<file path="src/rtl/dmem_bus_ctrl.sv">
// Data-memory bus controller: turns MEM-stage load/store requests into a single
// outstanding req/ack bus transaction, stalling the pipeline until it completes.
//   state | meaning
//   IDLE  | evaluate MEM-stage access, launch bus request if legal and aligned
//   BUSY  | bus_req held, waiting for bus_ack or timeout
//   DONE  | result presented on ReadDataM, pipeline released
module dmem_bus_ctrl #(
  parameter int unsigned TIMEOUT = 255
) (
  input  logic        clk,
  input  logic        reset,
  input  logic [31:0] ALUResultM,
  input  logic [31:0] WriteDataM,
  input  logic        MemWriteM,
  input  logic        MemReadM,
  input  logic [2:0]  Funct3M,
  output logic [31:0] ReadDataM,
  output logic        StallM,
  output logic        MisalignM,
  output logic        BusErrM,
  output logic        bus_req,
  output logic        bus_we,
  output logic [29:0] bus_addr,
  output logic [3:0]  bus_wstrb,
  output logic [31:0] bus_wdata,
  input  logic [31:0] bus_rdata,
  input  logic        bus_ack
);

  typedef enum logic [1:0] {S_IDLE, S_BUSY, S_DONE} state_t;

  localparam logic [7:0] TMO_LOAD = 8'(TIMEOUT - 1);

  state_t      state_q, state_d;
  logic        req_q, we_q, berr_q;
  logic [29:0] addr_q;
  logic [3:0]  wstrb_q;
  logic [31:0] wdata_q, rdata_q;
  logic [2:0]  f3_q;
  logic [1:0]  off_q;
  logic [7:0]  cnt_q;

  logic        access, legal, aligned, ok, bad;
  logic [3:0]  wstrb_d;
  logic [31:0] wdata_d, load_data;
  logic [7:0]  byte_sel;
  logic [15:0] half_sel;
  logic        start, ack_done, tmo, stall_raw, mis_raw;

  always_comb begin
    access = MemWriteM | MemReadM;
    legal  = 1'b0;
    if (MemWriteM) begin
      legal = (Funct3M == 3'b000) || (Funct3M == 3'b001) || (Funct3M == 3'b010);
    end else begin
      legal = (Funct3M == 3'b000) || (Funct3M == 3'b001) || (Funct3M == 3'b010) ||
              (Funct3M == 3'b100) || (Funct3M == 3'b101);
    end
    case (Funct3M[1:0])
      2'b01:   aligned = ~ALUResultM[0];
      2'b10:   aligned = (ALUResultM[1:0] == 2'b00);
      default: aligned = 1'b1;
    endcase
    ok  = access & legal & aligned;
    bad = access & ~(legal & aligned);
  end

  always_comb begin
    wstrb_d = 4'b0000;
    wdata_d = WriteDataM;
    case (Funct3M[1:0])
      2'b00: begin
        wstrb_d = 4'b0001 << ALUResultM[1:0];
        wdata_d = {4{WriteDataM[7:0]}};
      end
      2'b01: begin
        wstrb_d = ALUResultM[1] ? 4'b1100 : 4'b0011;
        wdata_d = {2{WriteDataM[15:0]}};
      end
      default: wstrb_d = 4'b1111;
    endcase
    if (!MemWriteM) wstrb_d = 4'b0000;
  end

  always_comb begin
    case (off_q)
      2'd0:    byte_sel = bus_rdata[7:0];
      2'd1:    byte_sel = bus_rdata[15:8];
      2'd2:    byte_sel = bus_rdata[23:16];
      default: byte_sel = bus_rdata[31:24];
    endcase
    half_sel = off_q[1] ? bus_rdata[31:16] : bus_rdata[15:0];
    case (f3_q)
      3'b000:  load_data = {{24{byte_sel[7]}}, byte_sel};
      3'b100:  load_data = {24'd0, byte_sel};
      3'b001:  load_data = {{16{half_sel[15]}}, half_sel};
      3'b101:  load_data = {16'd0, half_sel};
      default: load_data = bus_rdata;
    endcase
  end

  always_comb begin
    state_d   = state_q;
    start     = 1'b0;
    ack_done  = 1'b0;
    tmo       = 1'b0;
    stall_raw = 1'b0;
    mis_raw   = 1'b0;
    case (state_q)
      S_IDLE: begin
        if (ok) begin
          stall_raw = 1'b1;
          start     = 1'b1;
          state_d   = S_BUSY;
        end else if (bad) begin
          mis_raw = 1'b1;
        end
      end
      S_BUSY: begin
        stall_raw = 1'b1;
        if (bus_ack) begin
          ack_done = 1'b1;
          state_d  = S_DONE;
        end else if (cnt_q == 8'd0) begin
          tmo     = 1'b1;
          state_d = S_DONE;
        end
      end
      S_DONE:  state_d = S_IDLE;
      default: state_d = S_IDLE;
    endcase
  end

  // Combinational outputs are gated so nothing escapes while reset is held.
  assign StallM    = reset & stall_raw;
  assign MisalignM = reset & mis_raw;

  always_ff @(posedge clk or negedge reset) begin
    if (!reset) begin
      state_q <= S_IDLE;
      req_q   <= 1'b0;
      we_q    <= 1'b0;
      berr_q  <= 1'b0;
      addr_q  <= '0;
      wstrb_q <= '0;
      wdata_q <= '0;
      rdata_q <= '0;
      f3_q    <= '0;
      off_q   <= '0;
      cnt_q   <= '0;
    end else begin
      state_q <= state_d;
      berr_q  <= tmo;
      if (start) begin
        req_q   <= 1'b1;
        we_q    <= MemWriteM;
        addr_q  <= ALUResultM[31:2];
        wstrb_q <= wstrb_d;
        wdata_q <= wdata_d;
        f3_q    <= Funct3M;
        off_q   <= ALUResultM[1:0];
        cnt_q   <= TMO_LOAD;
      end else if (state_q == S_BUSY) begin
        if (ack_done) begin
          req_q   <= 1'b0;
          rdata_q <= we_q ? 32'd0 : load_data;
        end else if (tmo) begin
          req_q   <= 1'b0;
          rdata_q <= 32'd0;
        end else begin
          cnt_q <= cnt_q - 8'd1;
        end
      end
    end
  end

  assign ReadDataM = rdata_q;
  assign BusErrM   = berr_q;
  assign bus_req   = req_q;
  assign bus_we    = we_q;
  assign bus_addr  = addr_q;
  assign bus_wstrb = wstrb_q;
  assign bus_wdata = wdata_q;

endmodule
</file>
<file path="config.mk">
export PLATFORM = ihp-sg13g2
export DESIGN_NAME = dmem_bus_ctrl
export DESIGN_NICKNAME = d
export VERILOG_FILES = /design/src/rtl/dmem_bus_ctrl.sv
export SDC_FILE = /design/constraint.sdc
export NUM_CORES = 1
export LEC_CHECK = 0
export ABC_AREA = 1
export BUFFER_PORTS_ARGS = -buffer_cell sg13g2_buf_4
export CORE_MARGIN = 20
export CORE_UTILIZATION = 42
export DETAILED_ROUTE_END_ITERATION = 12
export GPL_TIMING_DRIVEN = 0
export PLACE_DENSITY = 0.71
export SLEW_MARGIN = 0
export SYNTH_ARGS = -nofsm -noshare
export SYNTH_HDL_FRONTEND = slang
export SYNTH_SLANG_ARGS = --single-unit
</file>
<file path="constraint.sdc">
create_clock -name clk -period 1.02 [get_ports clk]
set_input_delay 0.051 -clock clk [delete_from_list [all_inputs] [get_ports clk]]
set_output_delay 0.051 -clock clk [all_outputs]
set_load 0.02 [all_outputs]
</file>
<file path="ihp-sg13g2_excerpts/config.mk">
# Some lines of ihp-sg13g2/config.mk
# A value set with ?= is a default, which the design's own settings replace.
export DONT_USE_CELLS += \
sg13g2_lgcp_1 \
sg13g2_sighold \
sg13g2_slgcp_1 \
sg13g2_dfrbp_2
export MIN_ROUTING_LAYER    ?= Metal2
export MAX_ROUTING_LAYER    ?= Metal5
</file>
<file path="ihp-sg13g2_excerpts/tech.lef">
# Some lines of ihp-sg13g2/lef/sg13g2_tech.lef
LAYER Metal2
  TYPE ROUTING ;
  DIRECTION VERTICAL ;
  PITCH 0.48 ;
  WIDTH 0.20 ;
END Metal2
LAYER Metal3
  TYPE ROUTING ;
  DIRECTION HORIZONTAL ;
  PITCH 0.42 ;
  WIDTH 0.20 ;
END Metal3
LAYER Metal4
  TYPE ROUTING ;
  DIRECTION VERTICAL ;
  PITCH 0.48 ;
  WIDTH 0.20 ;
END Metal4
LAYER Metal5
  TYPE ROUTING ;
  DIRECTION HORIZONTAL ;
  PITCH 0.42 ;
  WIDTH 0.20 ;
END Metal5
# Some lines of ihp-sg13g2/lef/sg13g2_stdcell.lef
SITE CoreSite
  CLASS CORE ;
  SIZE 0.48 BY 3.78 ;
END CoreSite
</file>
<file path="ihp-sg13g2_excerpts/setRC.tcl">
# Some lines of ihp-sg13g2/setRC.tcl
# Resistance in kohm and capacitance in pF, per um of wire. Final timing uses extracted values instead.
set_layer_rc -layer Metal2 -resistance 2.53519E-03 -capacitance 1.69121E-04
set_layer_rc -layer Metal3 -resistance 1.54329E-03 -capacitance 1.82832E-04
set_layer_rc -layer Metal4 -resistance 6.31424E-04 -capacitance 1.66454E-04
set_layer_rc -layer Metal5 -resistance 6.84051E-04 -capacitance 8.57431E-05
set_wire_rc -signal -resistance 2.07259E-03 -capacitance 1.73072E-04
set_wire_rc -clock -resistance 2.48603E-03 -capacitance 1.44812E-04
</file>
<file path="ihp-sg13g2_excerpts/cells.lib">
/* An excerpt, not the whole library; the values are those that the flow read. Cells: for some kinds
   of gate, the type with the most instances after synthesis of run 1. It also covers part of the
   worst setup path after layout of run 1. Some of that path's arcs have their delay table, with
   only the index points near the path's slews and loads. Everything else is left out. */
/* ihp-sg13g2/lib/sg13g2_stdcell_typ_1p20V_25C.lib */
library (sg13g2_stdcell_typ_1p20V_25C) {
  delay_model : table_lookup;
  capacitive_load_unit (1,pf);
  leakage_power_unit : "1pW";
  time_unit : "1ns";
  voltage_unit : "1V";
  input_threshold_pct_fall : 50;
  input_threshold_pct_rise : 50;
  nom_temperature : 25;
  nom_voltage : 1.2;
  output_threshold_pct_fall : 50;
  output_threshold_pct_rise : 50;
  slew_lower_threshold_pct_fall : 20;
  slew_lower_threshold_pct_rise : 20;
  slew_upper_threshold_pct_fall : 80;
  slew_upper_threshold_pct_rise : 80;
  operating_conditions (sg13g2_stdcell_typ_1p20V_25C) {
    process : 1;
    temperature : 25;
    voltage : 1.2;
  }
  lu_table_template (TIMING_DELAY_7x7ds1) {
    variable_1 : input_net_transition;
    variable_2 : total_output_net_capacitance;
  }
  cell (sg13g2_a21oi_1) {
    area : 9.072;
    cell_leakage_power : 114.477;
    pin (Y) {
      direction : "output";
      function : "!((A1*A2)+B1)";
    }
    pin (A1) {
      direction : "input";
      capacitance : 0.00301392;
      rise_capacitance : 0.00298592;
      fall_capacitance : 0.00304192;
    }
    pin (A2) {
      direction : "input";
      capacitance : 0.00304949;
      rise_capacitance : 0.00309582;
      fall_capacitance : 0.00300316;
    }
    pin (B1) {
      direction : "input";
      capacitance : 0.00287829;
      rise_capacitance : 0.0029488;
      fall_capacitance : 0.00280779;
    }
  }
  cell (sg13g2_buf_2) {
    area : 9.072;
    pin (X) {
      direction : "output";
      function : "A";
      timing () {
        related_pin : "A";
        timing_sense : positive_unate;
        timing_type : combinational;
        cell_rise (TIMING_DELAY_7x7ds1) {
          index_1 ("0.0186, 0.0966, 0.174");
          index_2 ("0.001, 0.0468");
          values ( \
            "0.0560683, 0.126202", \
            "0.0935084, 0.164723", \
            "0.117733, 0.190429" \
          );
        }
      }
    }
    pin (A) {
      direction : "input";
      capacitance : 0.00261926;
      rise_capacitance : 0.002663;
      fall_capacitance : 0.00257552;
    }
  }
  cell (sg13g2_dfrbpq_1) {
    area : 48.9888;
    cell_leakage_power : 510.516;
    pin (Q) {
      direction : "output";
      function : "IQ";
    }
    pin (CLK) {
      direction : "input";
      capacitance : 0.00276968;
      rise_capacitance : 0.00296935;
      fall_capacitance : 0.00253673;
    }
    pin (D) {
      direction : "input";
      capacitance : 0.00141962;
      rise_capacitance : 0.00140953;
      fall_capacitance : 0.00142972;
    }
    pin (RESET_B) {
      direction : "input";
      capacitance : 0.00508666;
      rise_capacitance : 0.00509659;
      fall_capacitance : 0.00507838;
    }
    ff (IQ,IQN) {
      clear : "RESET_B'";
      clocked_on : "CLK";
      next_state : "D";
    }
  }
  cell (sg13g2_dfrbpq_2) {
    area : 50.8032;
    pin (Q) {
      direction : "output";
      function : "IQ";
      timing () {
        related_pin : "CLK";
        timing_sense : non_unate;
        timing_type : rising_edge;
        cell_fall (TIMING_DELAY_7x7ds1) {
          index_1 ("0.0186, 0.0966");
          index_2 ("0.001, 0.0468, 0.078");
          values ( \
            "0.166796, 0.229169, 0.264228", \
            "0.204373, 0.266674, 0.301771" \
          );
        }
      }
    }
    pin (CLK) {
      direction : "input";
      capacitance : 0.00277906;
      rise_capacitance : 0.00297907;
      fall_capacitance : 0.00254571;
    }
    pin (D) {
      direction : "input";
      capacitance : 0.00142328;
      rise_capacitance : 0.00141333;
      fall_capacitance : 0.00143324;
    }
    pin (RESET_B) {
      direction : "input";
      capacitance : 0.00513072;
      rise_capacitance : 0.00514108;
      fall_capacitance : 0.00512209;
    }
    ff (IQ,IQN) {
      clear : "RESET_B'";
      clocked_on : "CLK";
      next_state : "D";
    }
  }
  cell (sg13g2_mux2_1) {
    area : 18.144;
    cell_leakage_power : 246.339;
    pin (X) {
      direction : "output";
      function : "(!S*A0)+(S*A1)";
    }
    pin (A0) {
      direction : "input";
      capacitance : 0.00278055;
      rise_capacitance : 0.00282301;
      fall_capacitance : 0.00273808;
    }
    pin (A1) {
      direction : "input";
      capacitance : 0.00288461;
      rise_capacitance : 0.0029269;
      fall_capacitance : 0.00284232;
    }
    pin (S) {
      direction : "input";
      capacitance : 0.00505031;
      rise_capacitance : 0.00509659;
      fall_capacitance : 0.00500403;
    }
  }
  cell (sg13g2_nand2_1) {
    area : 7.2576;
    cell_leakage_power : 81.2456;
    pin (Y) {
      direction : "output";
      function : "!(A*B)";
    }
    pin (A) {
      direction : "input";
      capacitance : 0.00288593;
      rise_capacitance : 0.00292764;
      fall_capacitance : 0.00284422;
    }
    pin (B) {
      direction : "input";
      capacitance : 0.00297812;
      rise_capacitance : 0.00309603;
      fall_capacitance : 0.0028602;
    }
  }
  cell (sg13g2_nand2_2) {
    area : 10.8864;
    pin (Y) {
      direction : "output";
      function : "!(A*B)";
      timing () {
        related_pin : "A";
        timing_sense : negative_unate;
        timing_type : combinational;
        cell_rise (TIMING_DELAY_7x7ds1) {
          index_1 ("0.0966, 0.174");
          index_2 ("0.001, 0.0468");
          values ( \
            "0.0389719, 0.129352", \
            "0.0479238, 0.162963" \
          );
        }
      }
    }
    pin (A) {
      direction : "input";
      capacitance : 0.00559162;
      rise_capacitance : 0.00568422;
      fall_capacitance : 0.00549903;
    }
    pin (B) {
      direction : "input";
      capacitance : 0.00571313;
      rise_capacitance : 0.00595231;
      fall_capacitance : 0.00547395;
    }
  }
  cell (sg13g2_nor3_2) {
    area : 16.3296;
    pin (Y) {
      direction : "output";
      function : "!(A+B+C)";
      timing () {
        related_pin : "B";
        timing_sense : negative_unate;
        timing_type : combinational;
        cell_rise (TIMING_DELAY_7x7ds1) {
          index_1 ("0.0966, 0.174, 0.3294");
          index_2 ("0.001, 0.0468");
          values ( \
            "0.0892436, 0.298488", \
            "0.103805, 0.324675", \
            "0.121817, 0.374676" \
          );
        }
      }
    }
    pin (A) {
      direction : "input";
      capacitance : 0.00575969;
      rise_capacitance : 0.00569391;
      fall_capacitance : 0.00582547;
    }
    pin (B) {
      direction : "input";
      capacitance : 0.0057518;
      rise_capacitance : 0.00575015;
      fall_capacitance : 0.00575344;
    }
    pin (C) {
      direction : "input";
      capacitance : 0.00557185;
      rise_capacitance : 0.00574315;
      fall_capacitance : 0.00540054;
    }
  }
}
</file>
Cells and area after synthesis of run 1, for the excerpt's cell types

Cells by type:

| cell type        | count | area of all instances (sq um) |
|---|---|---|
| nand2_1          | 175   | 1270.1 |
| dfrbpq_1         | 116   | 5682.7 |
| a21oi_1          | 52    | 471.7 |
| mux2_1           | 39    | 707.6 |
| buf_2            | 16    | 145.2 |
| nand2_2          | 4     | 43.5 |
| nor3_2           | 1     | 16.3 |
| other types (15) | 238   | 2046.0 |
| total            | 641   | 10383.1 |

Slew, load and delay along the final worst setup path of run 1

Extracted parasitics: loads include the wires, and delays are computed at the effective capacitance, not at the whole load.

Path kind: register -> register
Launch clock arrival: 0.3685 ns

Arcs:

| cell type | pins     | edge in and out | input wire delay (ns) | input slew (ns) | output load (pF) | arc delay (ns) |
|---|---|---|---|---|---|---|
| dfrbpq_2  | CLK -> Q | rise -> fall    | 0.0000                | 0.0240          | 0.0138           | 0.1867 |
| nor2_2    | A -> Y   | fall -> rise    | 0.0002                | 0.0342          | 0.0112           | 0.0750 |
| buf_1     | A -> X   | rise -> rise    | 0.0001                | 0.0635          | 0.0077           | 0.0884 |
| nand3_1   | A -> Y   | rise -> fall    | 0.0001                | 0.0412          | 0.0160           | 0.1449 |
| nor3_2    | B -> Y   | fall -> rise    | 0.0002                | 0.1519          | 0.0094           | 0.1393 |
| buf_2     | A -> X   | rise -> rise    | 0.0001                | 0.1044          | 0.0077           | 0.1064 |
| nand3_1   | A -> Y   | rise -> fall    | 0.0001                | 0.0308          | 0.0126           | 0.1196 |
| nand2_2   | A -> Y   | fall -> rise    | 0.0001                | 0.1256          | 0.0239           | 0.0919 |
| nand2_2   | B -> Y   | rise -> fall    | 0.0002                | 0.0754          | 0.0122           | 0.0776 |
| buf_8     | A -> X   | fall -> fall    | 0.0001                | 0.0516          | 0.0628           | 0.1000 |
| nand2_2   | B -> Y   | fall -> rise    | 0.0013                | 0.0386          | 0.0065           | 0.0392 |
| nand2_2   | A -> Y   | rise -> fall    | 0.0000                | 0.0375          | 0.0087           | 0.0506 |

Data arrival time: 1.5910 ns
Required time: 1.2663 ns
Setup slack: -0.3247 ns

==> qor.txt, run 1 <==
SETUP PATH
------------------------------------------------------------------------------------------------------
Critical path buffers and inverters .....................................................            3
Longest individual stage delay on the worst path ........................................       190 ps
Most Frequent Cell on Critical Path ..................................................... sg13g2_nand2_2
WP data arrival .........................................................................      1590 ps
Delay-heaviest family, CP ............................................................... simple AND/OR/NAND/NOR gates
WP data required ........................................................................      1270 ps
Crit path capture type ..................................................................    flip-flop
Cell with the largest stage delay on the worst path ..................................... sg13g2_dfrbpq_2
Worst r2r src ...........................................................................     cnt_q[1]
Flop2flop setup slack ...................................................................      -320 ps
CP startpoint ...........................................................................     cnt_q[1]
CP startpoint kind ......................................................................    flip-flop
Ordered cell list for the critical path ................................................. nor2_2 > buf_1 > nand3_1 > nor3_2 > buf_2 > nand3_1 > nand2_2 > nand2_2 > buf_8 > nand2_2 > nand2_2
Top fanout value on the critical path ...................................................            8
Critical path class ..................................................................... flip-flop to flip-flop

STA
------------------------------------------------------------------------------------------------------
Setup repair after global routing missed its margin .....................................          yes
Fraction of the cycle the final worst path needs ........................................         132%
Period minus WS final ...................................................................      1340 ps
Worst Hold Margin .......................................................................      21.6 ps
Hold Vio Cnt, Final .....................................................................            0
Timing-limited maximum frequency ........................................................      744 MHz
Setup-failing EPs final .................................................................          113
Worst rel slew slack ....................................................................        85.1%
Max-fanout violation count ..............................................................            1
Max Slew Vio Count ......................................................................            0
Transition time at the pin with the least slew margin ...................................       372 ps
Clock skew ..............................................................................      10.3 ps
Worst Setup Slack, final ................................................................      -325 ps
Sum of negative setup slack .............................................................    -16060 ps

YOSYS
------------------------------------------------------------------------------------------------------
Most instantiated cells after synthesis ................................................. 175 x sg13g2_nand2_1, 116 x sg13g2_dfrbpq_1, 73 x sg13g2_nand3_1, 52 x sg13g2_a21oi_1, 39 x sg13g2_mux2_1
Main flop type after synthesis .......................................................... sg13g2_dfrbpq_1
Simple-gate share of the synthesized area ...............................................        23.3%
Sequential share of the synthesized area ................................................        54.7%
Synthesized area per cell ...............................................................     16.2 µm²
Yosys warning total .....................................................................            1
Post-synth top area share ...............................................................        54.7%
Syn Std Cell Area .......................................................................    10400 µm²
Most area-hungry cell type in the Yosys netlist ......................................... sg13g2_dfrbpq_1
Number of instances in the synthesized netlist ..........................................          641
Synthesized netlist net count ...........................................................          745
Count leader, synth ..................................................................... sg13g2_nand2_1
Total of flip-flops plus latches after synthesis ........................................          116
Share of the synthesized netlist area taken by xor and xnor gates .......................           0%
Ranking of synthesized cells by area .................................................... sg13g2_dfrbpq_1 55%, sg13g2_nand2_1 12%, sg13g2_mux2_1 6.8%, sg13g2_nand3_1 6.4%, sg13g2_a21oi_1 4.5%
Area fraction in compound gates after synthesis .........................................        9.94%
Dominant combinational cell family by area after synthesis .............................. simple AND/OR/NAND/NOR gates
Multiplexer share of the synthesized area ...............................................        6.82%
Library cells used by synthesis .........................................................           22

GLOBAL ROUTE
------------------------------------------------------------------------------------------------------
Pin count of the biggest net entering global routing ....................................           17
Via count of the first global-routing pass ..............................................         6743
Initial antenna violation count .........................................................            0
All-Layer GR Usage ......................................................................        11.4%
Aggregate global routing overflow .......................................................            0
First-pass GRT wire length ..............................................................      50.3 mm

DETAILED ROUTING
------------------------------------------------------------------------------------------------------
Routed vias .............................................................................         6674
Vias per cell ...........................................................................         5.99
Initial detailed-routing violation count ................................................          438
DRC violations left .....................................................................            0
Average wire length per cell after detail routing .......................................      32.5 µm
ANT nets after route ....................................................................            0
Drt first pass iters ....................................................................            5
Overall routed net length ...............................................................      36.2 mm

PLACED DESIGN
------------------------------------------------------------------------------------------------------
Detailed placer's ending HPWL ...........................................................      23.3 mm
Dpl ws ..................................................................................      -792 ps
Gp weighted congestion ..................................................................        0.615
Port buffer count .......................................................................          205

HOLD PATH
------------------------------------------------------------------------------------------------------
Hold Crit Class ......................................................................... input pin to flip-flop
Worst min-delay path startpoint ......................................................... ALUResultM[1]

FLOORPLAN
------------------------------------------------------------------------------------------------------
Area of the die .........................................................................    38900 µm²
Vertical die dimension ..................................................................       197 µm
Die span in x ...........................................................................       197 µm
Initial core utilization ................................................................        43.8%
Placeable core region ...................................................................    23700 µm²
Number of rows created at floorplan .....................................................           40
Tap cell count ..........................................................................            0
I/O pin total ...........................................................................          207

POWER AND IR DROP
------------------------------------------------------------------------------------------------------
P per Cell Area .........................................................................  1300 nW/µm²
Tot Pwr .................................................................................      24.9 mW
Pleak ...................................................................................       551 nW
Worst vdd ir ............................................................................      20.0 mV

FINISH
------------------------------------------------------------------------------------------------------
Final Net Count .........................................................................         1207
Count of filler cells inserted in the layout ............................................          766
Total inserted antenna cells ............................................................            0
Area of the multi-input gates ...........................................................     4480 µm²
Growth of design area from synthesis to finish ..........................................        84.2%
Fraction of layout instances using a drive strength above 1 .............................        37.1%
Register area ...........................................................................     5700 µm²

OUTCOME
------------------------------------------------------------------------------------------------------
Failing checks .......................................................................... fanout limit, setup timing
Status .................................................................................. finished, violations left

JOB
------------------------------------------------------------------------------------------------------
MaxCap Viol Count .......................................................................            0

CLOCK NETWORK
------------------------------------------------------------------------------------------------------
Number of H-tree levels .................................................................            5
Max clock buf depth .....................................................................            3
Clock insertion delay at the later pin of the skew report ...............................       370 ps
CTS root buffer ......................................................................... sg13g2_buf_8
Clock transition at the register clock pins on the worst setup and hold paths after CTS .        20 ps
TritonCTS clock tree ....................................................................         done
Clk sink count ..........................................................................          116
Number of buffers created by CTS ........................................................           49

stage by stage:
| stage | instances | instance area (µm²) | utilization (%) |
|---|---|---|---|
| floorplan | 641 | 10500 | - |
| global placement | 846 | 13500 | 56.8 |
| detailed placement | 903 | 13900 | 58.5 |
| CTS | 1103 | 18000 | 75.7 |
| global route | 1114 | 19100 | 80.6 |
| finish | 1114 | 19100 | 80.6 |
cells in the final DEF, fill, tap and decap left out, drive strengths merged:
cell	instances
nand4	1
o21ai	29
nand2	179
a21oi	52
and2	2
nor2b	4
a22oi	18
dlygate4sd3	93
inv	50
dfrbpq	116
a21o	8
nand2b	20
nor3	2
nand3	73
nor2	23
mux2	39
buf	405
state kept, by name, indices dropped and copies added (netlist names):
name       flops
BusErrM        1
ReadDataM     32
bus_addr      30
bus_req        1
bus_wdata     32
bus_we         1
bus_wstrb      4
cnt_q          8
f3_q           3
off_q          2
state_q        2
layout make-up:
| type | instances | share of cell area, % |
|---|---|---|
| sequential | 116 | 29.8 |
| inverter | 38 | 1.22 |
| timing repair buffer | 414 | 33.4 |
| buffer | 34 | 3.94 |
| clock inverter | 12 | 0.341 |
| multi-input combinational | 450 | 23.4 |
| clock buffer | 50 | 7.90 |
worst reg2reg max path, stage by stage, from the launching register on:
cell	delay (ps)
sg13g2_dfrbpq_2	190
sg13g2_nor2_2	80
sg13g2_buf_1	90
sg13g2_nand3_1	150
sg13g2_nor3_2	140
sg13g2_buf_2	110
sg13g2_nand3_1	120
sg13g2_nand2_2	90
sg13g2_nand2_2	80
sg13g2_buf_8	100
sg13g2_nand2_2	40
sg13g2_nand2_2	50
report_power, final:
| part | internal [mW] | total (mW) | switching [mW] |
|---|---|---|---|
| sequential | 8.89 | 9.79 | 0.897 |
| clock | 4.69 | 6.58 | 1.89 |
| combinational | 4.41 | 8.49 | 4.08 |
logic make-up (layout without fill, tap and decap cells):
group / after synthesis / in the layout
and+or+nand+nor: 304 / 304
buffers and inverters: 75 / 548
AOI/OAI and AO/OA: 107 / 107
DFF: 116 / 116
muxes: 39 / 39
worst paths after layout:
kind | to | depth (start not counted)
max in group asynchronous | ReadDataM[26] | 5
worst max-delay path | cnt_q[7] | 11
worst max register to register | cnt_q[7] | 11
min in group asynchronous | bus_addr[0] | 3
worst min register to register | bus_wstrb[3] | 2
worst min-delay path | bus_wstrb[0] | 4
routing by layer:
layer,wire [µm],global-route usage [%]
Metal3,14800,17.4
Metal2,19200,29.1
Metal4,2270,0.639
Metal5,2,0
repair_timing:
| item | in CTS | in global routing |
|---|---|---|
| setup endpoints to repair | 113 | 114 |
| endpoints found under the hold margin | 94 | 0 |
| setup buffers | 53 | 24 |
| resized for setup | 115 | 121 |
| pin swaps | 19 | 42 |
| hold buffers | 93 | 0 |
Note: power is estimated with default switching activity, not from simulation.
==> inputs of run 2 (changes only) <==
Settings changed: CTS_BUF_LIST set to sg13g2_buf_4.
==> qor.txt, run 2 (synthesized netlist as in run 1, its figures left out) <==
STA
------------------------------------------------------------------------------------------------------
Max Slew Vio Count ......................................................................            0
Sum of negative setup slack .............................................................    -22110 ps
Setup-failing EPs final .................................................................          118
Max-fanout violation count ..............................................................            1
Worst Setup Slack, final ................................................................      -279 ps
Timing-limited maximum frequency ........................................................      770 MHz
Worst rel slew slack ....................................................................        85.7%
Period minus WS final ...................................................................      1300 ps
Setup repair after global routing missed its margin .....................................          yes
Transition time at the pin with the least slew margin ...................................       360 ps
Clock skew ..............................................................................      14.8 ps
Hold Vio Cnt, Final .....................................................................            0
Fraction of the cycle the final worst path needs ........................................         127%

SETUP PATH
------------------------------------------------------------------------------------------------------
WP data required ........................................................................      1290 ps
CP startpoint kind ......................................................................    flip-flop
Top fanout value on the critical path ...................................................            8
Critical path endpoint ..................................................................     cnt_q[5]
Cell count of the worst reg-to-reg path .................................................           10
Crit path depth .........................................................................           10
Flop2flop setup slack ...................................................................      -280 ps
Cell with the largest stage delay on the worst path ..................................... sg13g2_dfrbpq_2
Longest individual stage delay on the worst path ........................................       200 ps
Most Frequent Cell on Critical Path ..................................................... sg13g2_nand2_2
Worst r2r src ...........................................................................     cnt_q[1]
WP data arrival .........................................................................      1570 ps
Reg-to-reg critical path endpoint .......................................................     cnt_q[5]
Ordered cell list for the critical path ................................................. nor2_2 > nand3_1 > nor3_2 > buf_2 > nand3_1 > nand2_2 > nand2_2 > buf_8 > nand2_2 > nand2_2
CP startpoint ...........................................................................     cnt_q[1]
Crit path capture type ..................................................................    flip-flop
Delay-heaviest family, CP ............................................................... simple AND/OR/NAND/NOR gates
Critical path class ..................................................................... flip-flop to flip-flop
Critical path buffers and inverters .....................................................            2

DETAILED ROUTING
------------------------------------------------------------------------------------------------------
DRC violations left .....................................................................            0
Vias per cell ...........................................................................         6.00
Initial detailed-routing violation count ................................................          466
Drt first pass iters ....................................................................            4
Overall routed net length ...............................................................      35.5 mm
Routed vias .............................................................................         6718
Average wire length per cell after detail routing .......................................      31.8 µm
ANT nets after route ....................................................................            0

CLOCK NETWORK
------------------------------------------------------------------------------------------------------
Clock transition at the register clock pins on the worst setup and hold paths after CTS .        40 ps
Max clock buf depth .....................................................................            3
Clock insertion delay at the later pin of the skew report ...............................       390 ps
Number of buffers created by CTS ........................................................           49
CTS root buffer ......................................................................... sg13g2_buf_4
TritonCTS clock tree ....................................................................         done
Clk sink count ..........................................................................          116
Number of H-tree levels .................................................................            5

FINISH
------------------------------------------------------------------------------------------------------
Commonest non-fill, non-tap cell in the layout .......................................... sg13g2_buf_4
Fraction of layout instances using a drive strength above 1 .............................        36.7%
Count of filler cells inserted in the layout ............................................          856
Number of standard cells in the layout, taps in and fillers out .........................         1119
Growth of design area from synthesis to finish ..........................................        76.7%
Post-route standard cell area excluding fillers .........................................    18400 µm²
Total inserted antenna cells ............................................................            0
Final Net Count .........................................................................         1212
Area of the multi-input gates ...........................................................     4480 µm²
Most frequent cells in the layout ....................................................... 257 x sg13g2_buf_4, 139 x sg13g2_nand2_1, 109 x sg13g2_dfrbpq_1
Register area ...........................................................................     5700 µm²

GLOBAL ROUTE
------------------------------------------------------------------------------------------------------
Via count of the first global-routing pass ..............................................         6729
Pin count of the biggest net entering global routing ....................................           17
Aggregate global routing overflow .......................................................            0
Initial antenna violation count .........................................................            0
All-Layer GR Usage ......................................................................        11.6%
First-pass GRT wire length ..............................................................      50.6 mm

FLOORPLAN
------------------------------------------------------------------------------------------------------
Area of the die .........................................................................    38900 µm²
I/O pin total ...........................................................................          207
Vertical die dimension ..................................................................       197 µm
Die span in x ...........................................................................       197 µm
Initial core utilization ................................................................        43.8%
Tap cell count ..........................................................................            0
Placeable core region ...................................................................    23700 µm²
Number of rows created at floorplan .....................................................           40

POWER AND IR DROP
------------------------------------------------------------------------------------------------------
Internal power of the cells .............................................................      15.0 mW
Worst vdd ir ............................................................................      24.2 mV
Clock Power Share .......................................................................        14.8%
Combinational share of power ............................................................        39.4%
Switching Share .........................................................................        29.4%
Pleak ...................................................................................       564 nW
P per Cell Area .........................................................................  1160 nW/µm²
Flop pwr share ..........................................................................        45.8%
P_sw ....................................................................................      6.28 mW

PLACED DESIGN
------------------------------------------------------------------------------------------------------
Placed cell count .......................................................................          903
Detailed placer's ending HPWL ...........................................................      23.3 mm
Cell Area, Placed .......................................................................    13900 µm²
Port buffer count .......................................................................          205
Gp weighted congestion ..................................................................        0.615

HOLD PATH
------------------------------------------------------------------------------------------------------
Hold Crit Class ......................................................................... input pin to flip-flop

OUTCOME
------------------------------------------------------------------------------------------------------
Status .................................................................................. finished, violations left
Failing checks .......................................................................... fanout limit, setup timing

JOB
------------------------------------------------------------------------------------------------------
MaxCap Viol Count .......................................................................            0

[run 2: changes by cell type in the layout (fill, tap and decap cells not counted), moves of 2 or more]
cell                  previous run  this run
sg13g2_buf_4                   208       257
sg13g2_buf_8                    49        18
sg13g2_buf_16                   49        31
sg13g2_dlygate4sd3_1            93        96
sg13g2_nand2_1                 136       139
sg13g2_nand2_2                  43        40
sg13g2_inv_1                    41        43
[run 2: worst min-delay path by stage]
stage | startpoint | end | slack [ps] | cells after the start
after floorplan | reset | BusErrM | 150 | 0
after global placement | WriteDataM[19] | bus_wdata[19] | 230 | 3
after detailed placement | WriteDataM[16] | bus_wdata[16] | 230 | 3
after CTS | bus_rdata[9] | ReadDataM[9] | 3 | 4
after global routing | bus_rdata[10] | ReadDataM[10] | 3 | 4
final | bus_rdata[3] | ReadDataM[3] | 20 | 5
[run 2: worst register-to-register path: stages (launching register included)]
cell and delay [ps]:
sg13g2_dfrbpq_2 200, sg13g2_nor2_2 80, sg13g2_nand3_1 160, sg13g2_nor3_2 140
sg13g2_buf_2 110, sg13g2_nand3_1 100, sg13g2_nand2_2 80, sg13g2_nand2_2 100
sg13g2_buf_8 120, sg13g2_nand2_2 40, sg13g2_nand2_2 50
[run 2: what timing repair did]
action                                 4_1_cts  5_1_grt
setup endpoints to repair                  113      118
setup buffers                               56       20
endpoints found under the hold margin       96        1
pin swaps                                   22       40
hold buffers                                95        1
resized for setup                          138       86
[run 2: metal layers]
| metal | wire length, µm | GRT usage, % | vias up |
|---|---|---|---|
| Metal1 | - | - | 3182 |
| Metal3 | 14700 | 17.1 | 353 |
| Metal4 | 2290 | 0.970 | 2 |
| Metal2 | 18600 | 29.8 | 3181 |
| Metal5 | 8 | 0 | - |
[run 2: final cells by class]
cell class | count | share of cell area (%)
Inverter | 38 | 1.27
Timing Repair Buffer | 416 | 34.3
Sequential cell | 116 | 31.0
Clock buffer | 49 | 3.88
Clock inverter | 13 | 0.386
Multi-Input combinational cell | 450 | 24.4
Buffer | 37 | 4.76
[run 2: power by group through the flow]
stage / combinational (mW) / sequential [mW] / clock (mW)
after global placement: 6.38 / 9.63 / 0
after floorplan: 2.40 / 10.5 / 0
after CTS: 7.82 / 9.68 / 3.15
after detailed placement: 6.63 / 9.70 / 0
final: 8.41 / 9.75 / 3.15
after global routing: 8.93 / 9.88 / 3.42
[run 2: per-stage QoR]
step	worst slack (ps)	utilization, %	power, mW	hold WS [ps]
floorplan	-61.4	-	12.9	148
global placement	-250	56.8	16.0	229
detailed placement	-792	58.5	16.3	231
CTS	-296	73.7	20.6	2.97
global route	-377	77.3	22.2	3.16
finish	-279	77.3	21.3	23.9
==> inputs of run 3 (changes only) <==
Settings changed: REMOVE_ABC_BUFFERS set to 1.
==> qor.txt, run 3 (synthesized netlist as in run 1, its figures left out) <==
OUTCOME
------------------------------------------------------------------------------------------------------
Status .................................................................................. finished, violations left
Failing checks .......................................................................... fanout limit, setup timing

GLOBAL ROUTE
------------------------------------------------------------------------------------------------------
Aggregate global routing overflow .......................................................            0
All-Layer GR Usage ......................................................................        11.0%
Initial antenna violation count .........................................................            0
Via count of the first global-routing pass ..............................................         6576
First-pass GRT wire length ..............................................................      48.4 mm
Pin count of the biggest net entering global routing ....................................           17

SETUP PATH
------------------------------------------------------------------------------------------------------
WP data arrival .........................................................................      1510 ps
CP startpoint kind ......................................................................    flip-flop
Flop2flop setup slack ...................................................................      -210 ps
Worst r2r src ...........................................................................   state_q[1]
Top fanout value on the critical path ...................................................            5
Reg-to-reg critical path endpoint ....................................................... ReadDataM[9]
Longest individual stage delay on the worst path ........................................       190 ps
Critical path class ..................................................................... flip-flop to flip-flop
Cell count of the worst reg-to-reg path .................................................           10
Ordered cell list for the critical path ................................................. buf_1 > inv_1 > nand2_1 > nor2_2 > nand4_1 > buf_2 > buf_8 > buf_4 > nand3_1 > nand2b_1
WP data required ........................................................................      1290 ps
Crit path capture type ..................................................................    flip-flop
Cell with the largest stage delay on the worst path ..................................... sg13g2_dfrbpq_1

STA
------------------------------------------------------------------------------------------------------
Setup-failing EPs final .................................................................           87
Clock skew ..............................................................................      16.5 ps
Worst Setup Slack, final ................................................................      -212 ps
Hold Vio Cnt, Final .....................................................................            0
Max-fanout violation count ..............................................................            1
Transition time at the pin with the least slew margin ...................................       489 ps
Setup repair after global routing missed its margin .....................................          yes
Sum of negative setup slack .............................................................    -10880 ps
Worst rel slew slack ....................................................................        80.5%
Timing-limited maximum frequency ........................................................      812 MHz
Worst Hold Margin .......................................................................      26.9 ps
Period minus WS final ...................................................................      1230 ps
Fraction of the cycle the final worst path needs ........................................         121%
Max Slew Vio Count ......................................................................            0

JOB
------------------------------------------------------------------------------------------------------
MaxCap Viol Count .......................................................................            0

FLOORPLAN
------------------------------------------------------------------------------------------------------
I/O pin total ...........................................................................          207
Initial core utilization ................................................................        43.8%
Vertical die dimension ..................................................................       197 µm
Placeable core region ...................................................................    23700 µm²
Tap cell count ..........................................................................            0
Area of the die .........................................................................    38900 µm²
Number of rows created at floorplan .....................................................           40
Die span in x ...........................................................................       197 µm

CLOCK NETWORK
------------------------------------------------------------------------------------------------------
Clk sink count ..........................................................................          116
TritonCTS clock tree ....................................................................         done
Clock transition at the register clock pins on the worst setup and hold paths after CTS .        40 ps
Number of H-tree levels .................................................................            5
CTS root buffer ......................................................................... sg13g2_buf_4
Max clock buf depth .....................................................................            3
Number of buffers created by CTS ........................................................           49
Clock insertion delay at the later pin of the skew report ...............................       390 ps

DETAILED ROUTING
------------------------------------------------------------------------------------------------------
Average wire length per cell after detail routing .......................................      30.6 µm
Initial detailed-routing violation count ................................................          414
Vias per cell ...........................................................................         5.79
ANT nets after route ....................................................................            0
Drt first pass iters ....................................................................            4
Routed vias .............................................................................         6419
Overall routed net length ...............................................................      33.9 mm
DRC violations left .....................................................................            0

POWER AND IR DROP
------------------------------------------------------------------------------------------------------
Pleak ...................................................................................       574 nW
P per Cell Area .........................................................................  1160 nW/µm²
Worst vdd ir ............................................................................      14.7 mV
Tot Pwr .................................................................................      20.8 mW

FINISH
------------------------------------------------------------------------------------------------------
Total inserted antenna cells ............................................................            0
Most frequent cells in the layout ....................................................... 266 x sg13g2_buf_4, 157 x sg13g2_nand2_1, 111 x sg13g2_dfrbpq_1
Post-route standard cell area excluding fillers .........................................    17900 µm²
Commonest non-fill, non-tap cell in the layout .......................................... sg13g2_buf_4
Count of filler cells inserted in the layout ............................................          927
Area of the multi-input gates ...........................................................     4420 µm²
Final Net Count .........................................................................         1203
Register area ...........................................................................     5690 µm²
Growth of design area from synthesis to finish ..........................................        72.2%
Fraction of layout instances using a drive strength above 1 .............................        35.1%

HOLD PATH
------------------------------------------------------------------------------------------------------
Hold Crit Class ......................................................................... input pin to asynchronous set/reset pin

PLACED DESIGN
------------------------------------------------------------------------------------------------------
Gp weighted congestion ..................................................................        0.613
Detailed placer's ending HPWL ...........................................................      22.9 mm
Cell Area, Placed .......................................................................    13600 µm²
Port buffer count .......................................................................          206

-- run 3: metrics by stage --
stage	utilization (%)	cells	setup WS (ps)
after floorplan	-	604	-1240
after global placement	54.9	810	-2450
after detailed placement	57.3	888	-1320
after CTS	71.6	1089	-275
after global routing	75.3	1109	-313
final	75.3	1109	-212
-- run 3: worst max-delay path by stage --
stage / startpoint / endpoint / slack, ps
2_1_floorplan: state_q[1] / ReadDataM[10] / -1240
3_3_place_gp: Funct3M[1] / bus_wstrb[0] / -2450
3_5_place_dp: Funct3M[1] / cnt_q[6] / -1320
4_1_cts: state_q[1] / StallM / -270
5_1_grt: cnt_q[1] / ReadDataM[18] / -310
6_report: state_q[1] / ReadDataM[9] / -210
-- run 3: critical path: cells and delay by family, from the launching register on --
family                 cells  cell delay [ps]
buffers and inverters      5              420
flip-flops                 1              190
AND/OR/NAND/NOR            5              490
-- run 3: per-layer routing --
layer | share of wire, % | track usage [%] | vias to the layer above | routed length, µm
Metal2 | 50 | 27.0 | 3001 | 16900
Metal5 | 0.12 | 0 | - | 42
Metal4 | 4.3 | 0.251 | 8 | 1450
Metal3 | 46 | 17.9 | 249 | 15500
Metal1 | - | - | 3161 | -
-- run 3: what timing repair did --
action / in CTS / in global routing
gates resized for setup: 128 / 94
hold buffers: 106 / 0
setup buffers: 36 / 22
endpoints found under the setup margin: 118 / 111
endpoints found under the hold margin: 103 / 0
pin swaps: 19 / 22
-- run 3: power by group --
group          internal, mW  total (mW)  switching, mW
combinational          4.07        7.90           3.83
clock                  1.78        3.14           1.35
sequential             8.87        9.76          0.898
total                  14.7        20.8           6.08
-- run 3: layout make-up --
cell class / count / area share (%)
inverters: 38 / 1.39
clock buffers: 49 / 3.98
repair buffers: 444 / 37.7
multi-input cells: 450 / 24.7
flip-flops and latches: 116 / 31.8
clock inverters: 12 / 0.365
